==> config.mk <==
export PLATFORM = asap7
export DESIGN_NAME = uart_alu_ctrl
export DESIGN_NICKNAME = d
export VERILOG_FILES = /design/src/rtl/uart_alu_ctrl.sv
export SDC_FILE = /design/constraint.sdc
export NUM_CORES = 1
export LEC_CHECK = 0
export ABC_AREA = 0
export BUFFER_PORTS_ARGS = -buffer_cell BUFx4_ASAP7_75t_R
export CORE_MARGIN = 2.5
export CORE_UTILIZATION = 40
export CORNER = TC
export DETAILED_ROUTE_END_ITERATION = 8
export GPL_TIMING_DRIVEN = 0
export PLACE_DENSITY = 0.64
export SLEW_MARGIN = 30
export SYNTH_ARGS = -nofsm -noshare
export SYNTH_HDL_FRONTEND = slang
export SYNTH_SLANG_ARGS = --single-unit
==> constraint.sdc <==
# times in ps, capacitances in fF
create_clock -name i_clk -period 250 [get_ports i_clk]
set_input_delay 12.5 -clock i_clk [delete_from_list [all_inputs] [get_ports i_clk]]
set_output_delay 12.5 -clock i_clk [all_outputs]
set_load 2 [all_outputs]
==> src/rtl/uart_alu_ctrl.sv <==
// ---------------------------------------------------------------------------
// uart_alu_ctrl
//
// Sequencing controller between a UART receiver/transmitter pair and a
// combinational ALU. Three received bytes (operand A, operand B, opcode) are
// collected into registers that drive the ALU. One cycle later the ALU result
// is captured and handed to the transmitter with a single start pulse. The
// block then waits for the transmitter to report completion before it accepts
// the next command.
//
// Optional feature (macro UART_ALU_CTRL_TIMEOUT_EN):
//   When defined, an inter-byte timeout abandons a partially received command
//   after TIMEOUT_CYCLES idle cycles in WAIT_B / WAIT_OP and pulses o_timeout.
//   When undefined, the block waits indefinitely and o_timeout is always 0.
//
// Ports:
//   i_clk         system clock (only clock in the block)
//   i_reset       synchronous, active-high reset
//   i_rx_data     received byte, valid while i_rx_done is high
//   i_rx_done     one-cycle pulse from uart_rx
//   i_tx_done     one-cycle pulse from uart_tx at end of stop bit
//   i_alu_result  combinational ALU output
//   o_alu_data_a  registered operand A
//   o_alu_data_b  registered operand B
//   o_alu_op      registered opcode (low NB_OP bits of the third byte)
//   o_tx_data     registered result for uart_tx
//   o_tx_start    registered one-cycle start pulse for uart_tx
//   o_busy        high in EXEC, SEND and WAIT_TX
//   o_rx_drop     one-cycle pulse when a byte is discarded while busy
//   o_timeout     one-cycle pulse on inter-byte timeout
// ---------------------------------------------------------------------------
module uart_alu_ctrl #(
    parameter int NB_DATA        = 8,
    parameter int NB_OP          = 6,
    parameter int TIMEOUT_CYCLES = 50000000
) (
    input  logic               i_clk,
    input  logic               i_reset,
    input  logic [NB_DATA-1:0] i_rx_data,
    input  logic               i_rx_done,
    input  logic               i_tx_done,
    input  logic [NB_DATA-1:0] i_alu_result,
    output logic [NB_DATA-1:0] o_alu_data_a,
    output logic [NB_DATA-1:0] o_alu_data_b,
    output logic [NB_OP-1:0]   o_alu_op,
    output logic [NB_DATA-1:0] o_tx_data,
    output logic               o_tx_start,
    output logic               o_busy,
    output logic               o_rx_drop,
    output logic               o_timeout
);

    localparam logic [2:0] ST_IDLE    = 3'd0;
    localparam logic [2:0] ST_WAIT_B  = 3'd1;
    localparam logic [2:0] ST_WAIT_OP = 3'd2;
    localparam logic [2:0] ST_EXEC    = 3'd3;
    localparam logic [2:0] ST_SEND    = 3'd4;
    localparam logic [2:0] ST_WAIT_TX = 3'd5;

    // A timeout shorter than two cycles cannot be distinguished from the
    // byte-accept cycle, so reject it at elaboration.
    if (TIMEOUT_CYCLES < 2) begin : g_bad_timeout
        $error("uart_alu_ctrl: TIMEOUT_CYCLES must be at least 2");
    end

    logic [2:0]         state_r,    state_s;
    logic [NB_DATA-1:0] data_a_r,   data_a_s;
    logic [NB_DATA-1:0] data_b_r,   data_b_s;
    logic [NB_OP-1:0]   op_r,       op_s;
    logic [NB_DATA-1:0] tx_data_r,  tx_data_s;
    logic               tx_start_r, tx_start_s;
    logic               busy_r,     busy_s;
    logic               rx_drop_r,  rx_drop_s;
    logic               timeout_r,  timeout_s;
    logic               timeout_hit_s;

`ifdef UART_ALU_CTRL_TIMEOUT_EN
    localparam int CNT_W = $clog2(TIMEOUT_CYCLES + 1);

    logic [CNT_W-1:0] cnt_r, cnt_s;
    logic             in_wait_s;

    // Inter-byte counter: runs only while a command is partially received and
    // restarts from zero whenever a byte is accepted or the timeout fires.
    always_comb begin
        in_wait_s     = (state_r == ST_WAIT_B) || (state_r == ST_WAIT_OP);
        timeout_hit_s = 1'b0;
        cnt_s         = {CNT_W{1'b0}};
        if (in_wait_s && !i_rx_done) begin
            if (cnt_r == CNT_W'(TIMEOUT_CYCLES)) begin
                timeout_hit_s = 1'b1;
                cnt_s         = {CNT_W{1'b0}};
            end else begin
                timeout_hit_s = 1'b0;
                cnt_s         = cnt_r + {{(CNT_W-1){1'b0}}, 1'b1};
            end
        end else begin
            timeout_hit_s = 1'b0;
            cnt_s         = {CNT_W{1'b0}};
        end
    end

    // Inter-byte counter register.
    always_ff @(posedge i_clk) begin
        if (i_reset) begin
            cnt_r <= {CNT_W{1'b0}};
        end else begin
            cnt_r <= cnt_s;
        end
    end
`else
    assign timeout_hit_s = 1'b0;
`endif

    // Next-state and next-output logic of the command sequencer.
    always_comb begin
        state_s    = state_r;
        data_a_s   = data_a_r;
        data_b_s   = data_b_r;
        op_s       = op_r;
        tx_data_s  = tx_data_r;
        tx_start_s = 1'b0;
        busy_s     = busy_r;
        rx_drop_s  = 1'b0;
        timeout_s  = 1'b0;
        case (state_r)
            ST_IDLE: begin
                if (i_rx_done) begin
                    data_a_s = i_rx_data;
                    state_s  = ST_WAIT_B;
                end else begin
                    state_s  = ST_IDLE;
                end
            end
            ST_WAIT_B: begin
                // A byte in the expiry cycle wins over the timeout.
                if (i_rx_done) begin
                    data_b_s = i_rx_data;
                    state_s  = ST_WAIT_OP;
                end else if (timeout_hit_s) begin
                    state_s   = ST_IDLE;
                    timeout_s = 1'b1;
                end else begin
                    state_s   = ST_WAIT_B;
                end
            end
            ST_WAIT_OP: begin
                if (i_rx_done) begin
                    op_s    = i_rx_data[NB_OP-1:0];
                    state_s = ST_EXEC;
                    busy_s  = 1'b1;
                end else if (timeout_hit_s) begin
                    state_s   = ST_IDLE;
                    timeout_s = 1'b1;
                end else begin
                    state_s   = ST_WAIT_OP;
                end
            end
            ST_EXEC: begin
                // ALU has had a full cycle on the registered operands.
                tx_data_s  = i_alu_result;
                tx_start_s = 1'b1;
                state_s    = ST_SEND;
                rx_drop_s  = i_rx_done;
            end
            ST_SEND: begin
                state_s   = ST_WAIT_TX;
                rx_drop_s = i_rx_done;
            end
            ST_WAIT_TX: begin
                // A byte coinciding with i_tx_done is still dropped.
                rx_drop_s = i_rx_done;
                if (i_tx_done) begin
                    state_s = ST_IDLE;
                    busy_s  = 1'b0;
                end else begin
                    state_s = ST_WAIT_TX;
                end
            end
            default: begin
                state_s = ST_IDLE;
                busy_s  = 1'b0;
            end
        endcase
    end

    // Sequencer state and all registered outputs.
    always_ff @(posedge i_clk) begin
        if (i_reset) begin
            state_r    <= ST_IDLE;
            data_a_r   <= {NB_DATA{1'b0}};
            data_b_r   <= {NB_DATA{1'b0}};
            op_r       <= {NB_OP{1'b0}};
            tx_data_r  <= {NB_DATA{1'b0}};
            tx_start_r <= 1'b0;
            busy_r     <= 1'b0;
            rx_drop_r  <= 1'b0;
            timeout_r  <= 1'b0;
        end else begin
            state_r    <= state_s;
            data_a_r   <= data_a_s;
            data_b_r   <= data_b_s;
            op_r       <= op_s;
            tx_data_r  <= tx_data_s;
            tx_start_r <= tx_start_s;
            busy_r     <= busy_s;
            rx_drop_r  <= rx_drop_s;
            timeout_r  <= timeout_s;
        end
    end

    assign o_alu_data_a = data_a_r;
    assign o_alu_data_b = data_b_r;
    assign o_alu_op     = op_r;
    assign o_tx_data    = tx_data_r;
    assign o_tx_start   = tx_start_r;
    assign o_busy       = busy_r;
    assign o_rx_drop    = rx_drop_r;
    assign o_timeout    = timeout_r;

endmodule

==> reports/metrics.cfg, run 1 <==
[logic_synthesis]
synth_cells = 174
synth_area_leader_cell = DFFHQNx1
ys_types = 20
synth_seq_area_share_pct = 46.2
syn_area_um2 = 22.7
syn_area_per_cell_um2 = 0.130
synth_common_cells = INVx1, DFFHQNx1, OA211x2
ys_ff_latch = 36
ys_warn_count = 1
synthFlopType = DFFHQNx1
synth_top_cells_by_area = DFFHQNx1, OA211x2, OR4x1
ys_async_sr_fraction_pct = 0
yosysMostFrequentCell = INVx1
synth_top_area_share_pct = 46.2
syn-num-nets = 194

[timing]
final.setup.tns_ps = 0
max_slew_margin_pct = 82.0
worst_pin_slew_ps = 57.4
rsz0062_at_grt = false
setup_viol = 0
report.final.slew_viol_count = 0
skew_ps = 4.50
max_freq_ghz = 4.60
period_needed_ps = 218
fin_crit_sh_pct = 87.0
hold_viol = 0

[placement]
port_buffers = 51
gp_congestion = 0.505
post-dp-hpwl_um = 444
dpl_cell_area_um2 = 29.5

[grt]
gr-total-overflow = 0
grt_usage_pct = 4.54
grtUsagem3_pct = 7.52
grt_pass1_wl_um = 888
use_m2_pct = 9.23
m4_usage_pct = 3.29
grt.busiest_layer = M2
grt_pass1_vias = 1661
grt_max_degree = 11

[routing]
wl_m4_um = 77
m2Wirelength_um = 225
wl_um = 581
first_pass_iters = 2
drt_iter0_markers = 27
postRouteAntennaNets = 0
drc_errors = 0
via_count = 1795
viasPerCell = 6.23
wl_per_cell_um = 2.02
m3_wirelength_um = 229

[setup_path]
critical-path-top-delay-family = flip-flops
path_max_fanout = 10
crit_path_cell_trace = BUFx2 -> AND4x1 -> OA211x2
cp-end-kind = flip-flop
crit_path_start_kind = flip-flop
critPathArrivalTime_ps = 259
slowest_delay_ps = 73
crit_buf_inv = 1
worst_path_max_delay_cell = DFFHQNx1
critical_path_class = reg2reg
worstPathRequired_ps = 291

[finish]
drive_above_1_share_pct = 51.7
nFillCells = 297
diodes = 0
syn_to_final_growth_pct = 32.9
layout.nets = 253
fin_area_um2 = 30.2

[power]
powerDensity_nw_per_um2 = 11700
clkPwrFrac_pct = 25.6
pwr-share-seq_pct = 52.6
internal_power_uw = 260
power_switching_uw = 93.6
power_leakage_uw = 0.0306
p_sw_share_pct = 26.4
ir_worst_vdd_mv = 2.05
comb_power_share_pct = 21.7

[cts]
cts_tree = done
cts.sinks = 36
cts_hold_buf = 1
cts.reportedPaths.clkPinSlew_ps = 31
numCtsBuffers = 5
cts-resized-gates = 0
cts_root_buffer = BUFx2
htree_levels = 2
cts_buffer_depth = 2
postCtsSetupRepairBufs = 0
clk_latency_ps = 52

[flow_run]
maxCapViolations = 0

[floorplanning]
coreArea_um2 = 54.3
die_w_um = 12.5
initial_core_util_pct = 41.8
die_area_um2 = 157
io-pin-count = 54
die_h_um = 12.5
row_count = 27

[run_status]
status = finished, final reports clean

[worst_hold_path]
holdCritPathClass = in2reg

flip-flops by register name, indices dropped and copies added (netlist names):
name / flops
o_busy: 1
o_alu_data_a: 8
o_tx_data: 8
o_alu_data_b: 8
o_rx_drop: 1
o_tx_start: 1
state_r: 3
o_alu_op: 6
metal layers:
layer	part of all wire, %	vias up
M7	0	-
M6	0	0
M5	8.4	0
M4	13	36
M3	39	103
M2	39	931
M1	-	725
worst min-delay path, cell delays in order:
cell     delay, ps
BUFx2           16
BUFx6f          19
OA211x2         33
layout make-up:
class                   count  area, µm²  area share [%]
tie cells                   1     0.0437           0.145
inverters                  39       1.72            5.70
multi-input cells          81       8.82            29.2
plain buffers              17       1.62            5.36
flip-flops and latches     36       10.5            34.8
clock buffers               8      0.627            2.08
well taps                  54       1.57            5.22
repair buffers             52       5.28            17.5
power groups by stage:
| stage | registers, µW | clock network [µW] | logic, µW |
|---|---|---|---|
| floorplan | 194 | 0 | 47.4 |
| global placement | 194 | 0 | 77.3 |
| detailed placement | 194 | 0 | 77.2 |
| CTS | 186 | 91.7 | 77.8 |
| global route | 186 | 96.9 | 81.0 |
| finish | 186 | 90.7 | 77.0 |
placed cells by master, fill, tap and decap left out:
cell and instances:
AO32x1 1, DFFHQNx1 36, BUFx4f 2, AND4x2 1, OR4x1 30, NAND2x1 1
BUFx6f 4, AND3x1 3, BUFx4 51, NOR2x1 1, BUFx2 17, INVx1 38
OA31x2 1, OA211x2 34, NAND2x2 1, AND2x2 4, OA21x2 2, BUFx3 3
INVx2 1, TIELOx1 1, AND4x1 2
worst paths after layout:
| kind | slack, ps | cells after the start | startpoint | to |
|---|---|---|---|---|
| worst max-delay path | 32 | 3 | state_r[1] | o_alu_data_a[7] |
| worst max register to register | 32 | 3 | state_r[1] | o_alu_data_a[7] |
| worst min register to register | 75 | 2 | o_tx_data[2] | o_tx_data[2] |
| worst min-delay path | 13 | 3 | i_rx_done | o_rx_drop |
cells by family after synthesis:
group	Yosys count	share of synthesized area [%]
buffers and inverters	56	14.7
AND/OR/NAND/NOR	43	19.0
AO/OA/AOI/OAI	38	19.8
flip-flops	36	46.2
other	1	0.193
per-stage QoR:
step / total power (µW) / worst slack [ps] / hold slack [ps] / util, % / cells
6_report: 354 / 32.5 / 13.4 / 55.6 / 288
5_1_grt: 364 / 26.4 / 10.8 / 55.6 / 288
4_1_cts: 356 / 31.9 / 11.8 / 55.6 / 288
3_5_place_dp: 271 / 33.1 / 53.7 / 54.3 / 279
3_3_place_gp: 271 / 30.1 / 53.6 / 54.3 / 279
2_1_floorplan: 241 / 47.7 / 48.0 / - / 174
(Power assumes the default switching activity.)
==> run 2, diff against run 1 <==
CORE_UTILIZATION = 31   (was 40)
PLACE_DENSITY = 0.53   (was 0.64)
REMOVE_ABC_BUFFERS = 1   (was unset)
==> reports/metrics.cfg, run 2 (synthesis results as in run 1) <==
[setup_path]
worst_r2r_path_depth = 3  ; unchanged
critPathArrivalTime_ps = 284  ; +26 ps
crit_path_start_kind = flip-flop
critical_path_class = reg2reg
r2r_end = o_alu_data_b[6]
path_max_fanout = 32  ; +22
cp-end-kind = flip-flop
worstPathRequired_ps = 299  ; +8 ps
r2r-start = state_r[2]
r2r_slack_ps = 14  ; -18 ps

[power]
power_leakage_uw = 0.0294  ; -3.9%
powerDensity_nw_per_um2 = 12800  ; +9.3%
ir_worst_vdd_mv = 2.37  ; +16%

[cts]
cts_buffer_depth = 2  ; unchanged
cts.reportedPaths.clkPinSlew_ps = 34  ; +3 ps
cts.sinks = 36  ; unchanged
clk_latency_ps = 52  ; about the same
cts_tree = done
htree_levels = 2  ; unchanged
cts_hold_buf = 0  ; -1
cts_root_buffer = BUFx2
numCtsBuffers = 5  ; unchanged

[timing]
report.final.slew_viol_count = 0  ; unchanged
max_slew_margin_pct = 36.9  ; -45 points
max_freq_ghz = 4.24  ; -7.7%
period_needed_ps = 236  ; +18.2 ps
setup_viol = 0  ; unchanged
worst_pin_slew_ps = 202  ; +144 ps
fin_crit_sh_pct = 94.3  ; +7.3 points
hold_viol = 0  ; unchanged
skew_ps = 4.49  ; -0.0191 ps
rsz0062_at_grt = false

[routing]
postRouteAntennaNets = 0  ; unchanged
drc_errors = 0  ; unchanged
viasPerCell = 6.01  ; -3.6%
first_pass_iters = 4  ; +2
via_count = 1689  ; -5.9%
wl_per_cell_um = 2.10  ; +4.1%
wl_um = 590  ; +1.5%
drt_iter0_markers = 45  ; +67%

[finish]
syn_to_final_growth_pct = 30.1
diodes = 0  ; unchanged
layout.nets = 240  ; -5.1%
final_cell_mix = BUFx4, INVx1, OA211x2, DFFHQNx1, OR4x1
fin_area_um2 = 29.5  ; -2.2%
final_util_pct = 43.0  ; -13 points
drive_above_1_share_pct = 50.2  ; -1.5 points
mostFrequentLayoutCell = BUFx4

[grt]
gr-total-overflow = 0  ; unchanged
grt_max_degree = 37  ; +26
grt_pass1_vias = 1597  ; -3.9%
grt_usage_pct = 3.87  ; -0.66 points
grt_pass1_wl_um = 888  ; unchanged

[placement]
port_buffers = 52  ; +2.0%
post-dp-hpwl_um = 412  ; -7.2%
dpl_cell_area_um2 = 28.1  ; -4.6%
gp_congestion = 0.501  ; -0.89%

[floorplanning]
die_area_um2 = 184  ; +17%
coreArea_um2 = 68.7  ; +26%
row_count = 30  ; +11%
io-pin-count = 54  ; unchanged
die_w_um = 13.6  ; +8.2%
initial_core_util_pct = 33.1  ; -8.7 points
die_h_um = 13.6  ; +8.2%

[run_status]
status = finished, final reports clean

[worst_hold_path]
holdCritPathClass = in2reg
hold_depth = 2  ; -1
hold_end = o_rx_drop
min-delay-start = i_rx_done

[flow_run]
maxCapViolations = 0  ; unchanged

[run 2: layer usage]
metal | vias to the layer above | wire length (µm) | GRT usage, %
M1 | 699 | - | -
M2 | 860 | 254 | 8.56
M3 | 104 | 219 | 6.04
M4 | 26 | 91 | 3.52
M5 | 0 | 24 | 1.11
M6 | 0 | 0 | 0
M7 | - | 0 | 0
[run 2: how the worst max path moves through the flow]
stage | start | to | slack (ps) | cells after the start
global placement | state_r[0] | o_rx_drop | -83 | 3
finish | state_r[2] | o_alu_data_b[6] | 14 | 3
global route | state_r[1] | o_tx_data[3] | 6 | 3
CTS | state_r[2] | state_r[0] | 7 | 3
floorplan | state_r[0] | o_rx_drop | -30 | 3
detailed placement | state_r[0] | o_rx_drop | -79 | 3
[run 2: layout make-up]
cell class / instances / area [µm²]
clock buffer: 8 / 0.889
fill: 362 / 39.1
inverter: 39 / 1.75
multi-input combinational: 81 / 8.82
sequential: 36 / 10.5
tap: 60 / 1.75
tie: 1 / 0.0437
timing repair buffer: 56 / 5.74
[run 2: what timing repair did]
action / CTS / global route
resized for setup: 3 / 1
endpoints found under the hold margin: 0 / 0
setup buffers: 4 / 0
endpoints found under the setup margin: 34 / 22
[run 2: worst max-delay path: stages (launching register included)]
cell	delay, ps
DFFHQNx1	87
INVx3	47
OR4x1	49
OA211x2	36
[run 2: power breakdown]
part / internal (µW) / switching, µW / leakage [µW]
Sequential: 183 / 4.13 / 0.00810
Clock: 61.0 / 57.3 / 0.00109
Combinational: 38.5 / 33.8 / 0.0202
[run 2: metrics by stage]
stage / TNS (ps) / instances / worst slack [ps] / power, µW / hold slack (ps)
floorplan: -546 / 157 / -29.9 / 234 / 33.3
global placement: -1913 / 269 / -82.7 / 265 / 66.6
detailed placement: -1822 / 269 / -79.4 / 265 / 67.1
CTS: 0 / 281 / 7.17 / 381 / 4.11
global route: 0 / 281 / 5.80 / 390 / 2.40
finish: 0 / 281 / 14.3 / 378 / 6.09
==> run 3, diff against run 2 <==
CORE_UTILIZATION = 40   (was 31)
PLACE_DENSITY = 0.64   (was 0.53)
==> reports/metrics.cfg, run 3 (synthesis results as in run 1) <==
[floorplanning]
coreArea_um2 = 54.3  ; -21%
die_h_um = 12.5  ; -7.6%
die_area_um2 = 157  ; -15%
initial_core_util_pct = 41.8  ; +8.7 points
die_w_um = 12.5  ; -7.6%
io-pin-count = 54  ; unchanged
row_count = 27  ; -10%

[setup_path]
worst_r2r_path_depth = 3  ; unchanged
path_max_fanout = 12  ; -63%
crit_path_start_kind = flip-flop
cp-end-kind = flip-flop
worstPathRequired_ps = 288  ; -10 ps
critPathArrivalTime_ps = 270  ; -14 ps
critical_path_class = reg2reg

[grt]
grt_max_degree = 37  ; unchanged
gr-total-overflow = 0  ; unchanged
grt_pass1_wl_um = 858  ; -3.4%
grt_pass1_vias = 1663  ; +4.1%
grt_usage_pct = 4.39  ; +0.52 points

[timing]
rsz0062_at_grt = false
final.setup.tns_ps = 0  ; unchanged
hold_viol = 0  ; unchanged
report.final.slew_viol_count = 0  ; unchanged
skew_ps = 5.04  ; +0.555 ps
period_needed_ps = 232  ; -3.79 ps
max_freq_ghz = 4.31  ; +1.6%
worst_pin_slew_ps = 194  ; -7.90 ps
max_slew_margin_pct = 39.4  ; +2.5 points
fin_crit_sh_pct = 92.8  ; -1.5 points
setup_viol = 0  ; unchanged

[power]
ir_worst_vdd_mv = 2.73  ; +15%
powerDensity_nw_per_um2 = 12000  ; -6.4%
power_leakage_uw = 0.0293  ; -0.24%

[run_status]
status = finished, final reports clean

[cts]
cts.reportedPaths.clkPinSlew_ps = 33  ; about the same
cts_buffer_depth = 2  ; unchanged
cts.sinks = 36  ; unchanged
cts_root_buffer = BUFx2
htree_levels = 2  ; unchanged
cts_tree = done
cts_hold_buf = 0  ; unchanged
numCtsBuffers = 5  ; unchanged
clk_latency_ps = 52  ; about the same

[routing]
viasPerCell = 6.29  ; +4.7%
wl_per_cell_um = 2.06  ; -1.7%
first_pass_iters = 2  ; -2
via_count = 1743  ; +3.2%
drt_iter0_markers = 40  ; -11%
drc_errors = 0  ; unchanged
postRouteAntennaNets = 0  ; unchanged
wl_um = 572  ; -3.1%

[finish]
syn_to_final_growth_pct = 29.2
layout.cells.non_filler = 277  ; -1.4%
nFillCells = 288  ; -20%
drive_above_1_share_pct = 50.7  ; +0.45 points
fin_area_um2 = 29.3  ; -0.69%
final_cell_mix = BUFx4, INVx1, OA211x2, DFFHQNx1, OR4x1
diodes = 0  ; unchanged
layout.nets = 243  ; +1.3%
mostFrequentLayoutCell = BUFx4

[placement]
port_buffers = 52  ; unchanged
dp_cells = 263  ; -2.2%
gp_congestion = 0.497  ; -0.66%
dpl_cell_area_um2 = 28.0  ; -0.62%
post-dp-hpwl_um = 413  ; +0.22%

[flow_run]
maxCapViolations = 0  ; unchanged

[worst_hold_path]
hold_depth = 2  ; unchanged
holdCritPathClass = in2reg

[run 3: final cells by class]
type	count	area, µm²	area share [%]
inverters	39	1.75	5.97
repair buffers	59	6.01	20.5
flip-flops and latches	36	10.5	35.9
multi-input cells	81	8.82	30.1
clock buffers	7	0.598	2.04
well taps	54	1.57	5.37
tie cells	1	0.0437	0.149
[run 3: where the power goes]
| part | total [µW] | switching (µW) | internal, µW |
|---|---|---|---|
| sequential | 188 | 4.78 | 184 |
| combinational | 73.4 | 33.5 | 39.9 |
| clock | 89.7 | 54.7 | 34.9 |
| total | 351 | 93.0 | 258 |
[run 3: timing repair]
action | CTS | global route
setup buffers | 1 | 6
endpoints found under the hold margin | 0 | 0
resized for setup | 3 | 1
endpoints found under the setup margin | 34 | 12
cloned | 0 | 0
[run 3: worst paths after layout]
path	start	to	slack (ps)
worst max-delay path	state_r[1]	o_tx_data[1]	18
worst max register to register	state_r[1]	o_tx_data[1]	18
worst min register to register	o_alu_data_b[4]	o_alu_data_b[4]	75
worst min-delay path	i_rx_done	o_rx_drop	6
[run 3: worst max-delay path: stages, from the launching register on]
cell and delay, ps:
DFFHQNx2 91, INVx1 31, AND3x1 55, OA211x2 39
[run 3: routing by layer]
metal	part of all wire, %	routed length (µm)	GRT usage [%]
M4	17	98	4.07
M7	0	0	0
M5	4.9	28	1.51
M6	0	0	0
M3	42	242	7.88
M2	35	202	8.24
[run 3: metrics by stage]
step / hold slack [ps] / util [%] / total power, µW / setup WS, ps
6_report: 5.96 / 54.0 / 351 / 18.1
4_1_cts: 5.92 / 52.9 / 349 / 1.67
3_3_place_gp: 66.3 / 51.5 / 264 / -72.7
5_1_grt: 3.48 / 54.0 / 361 / 8.33
2_1_floorplan: 33.3 / - / 234 / -29.9
3_5_place_dp: 66.5 / 51.5 / 265 / -75.8
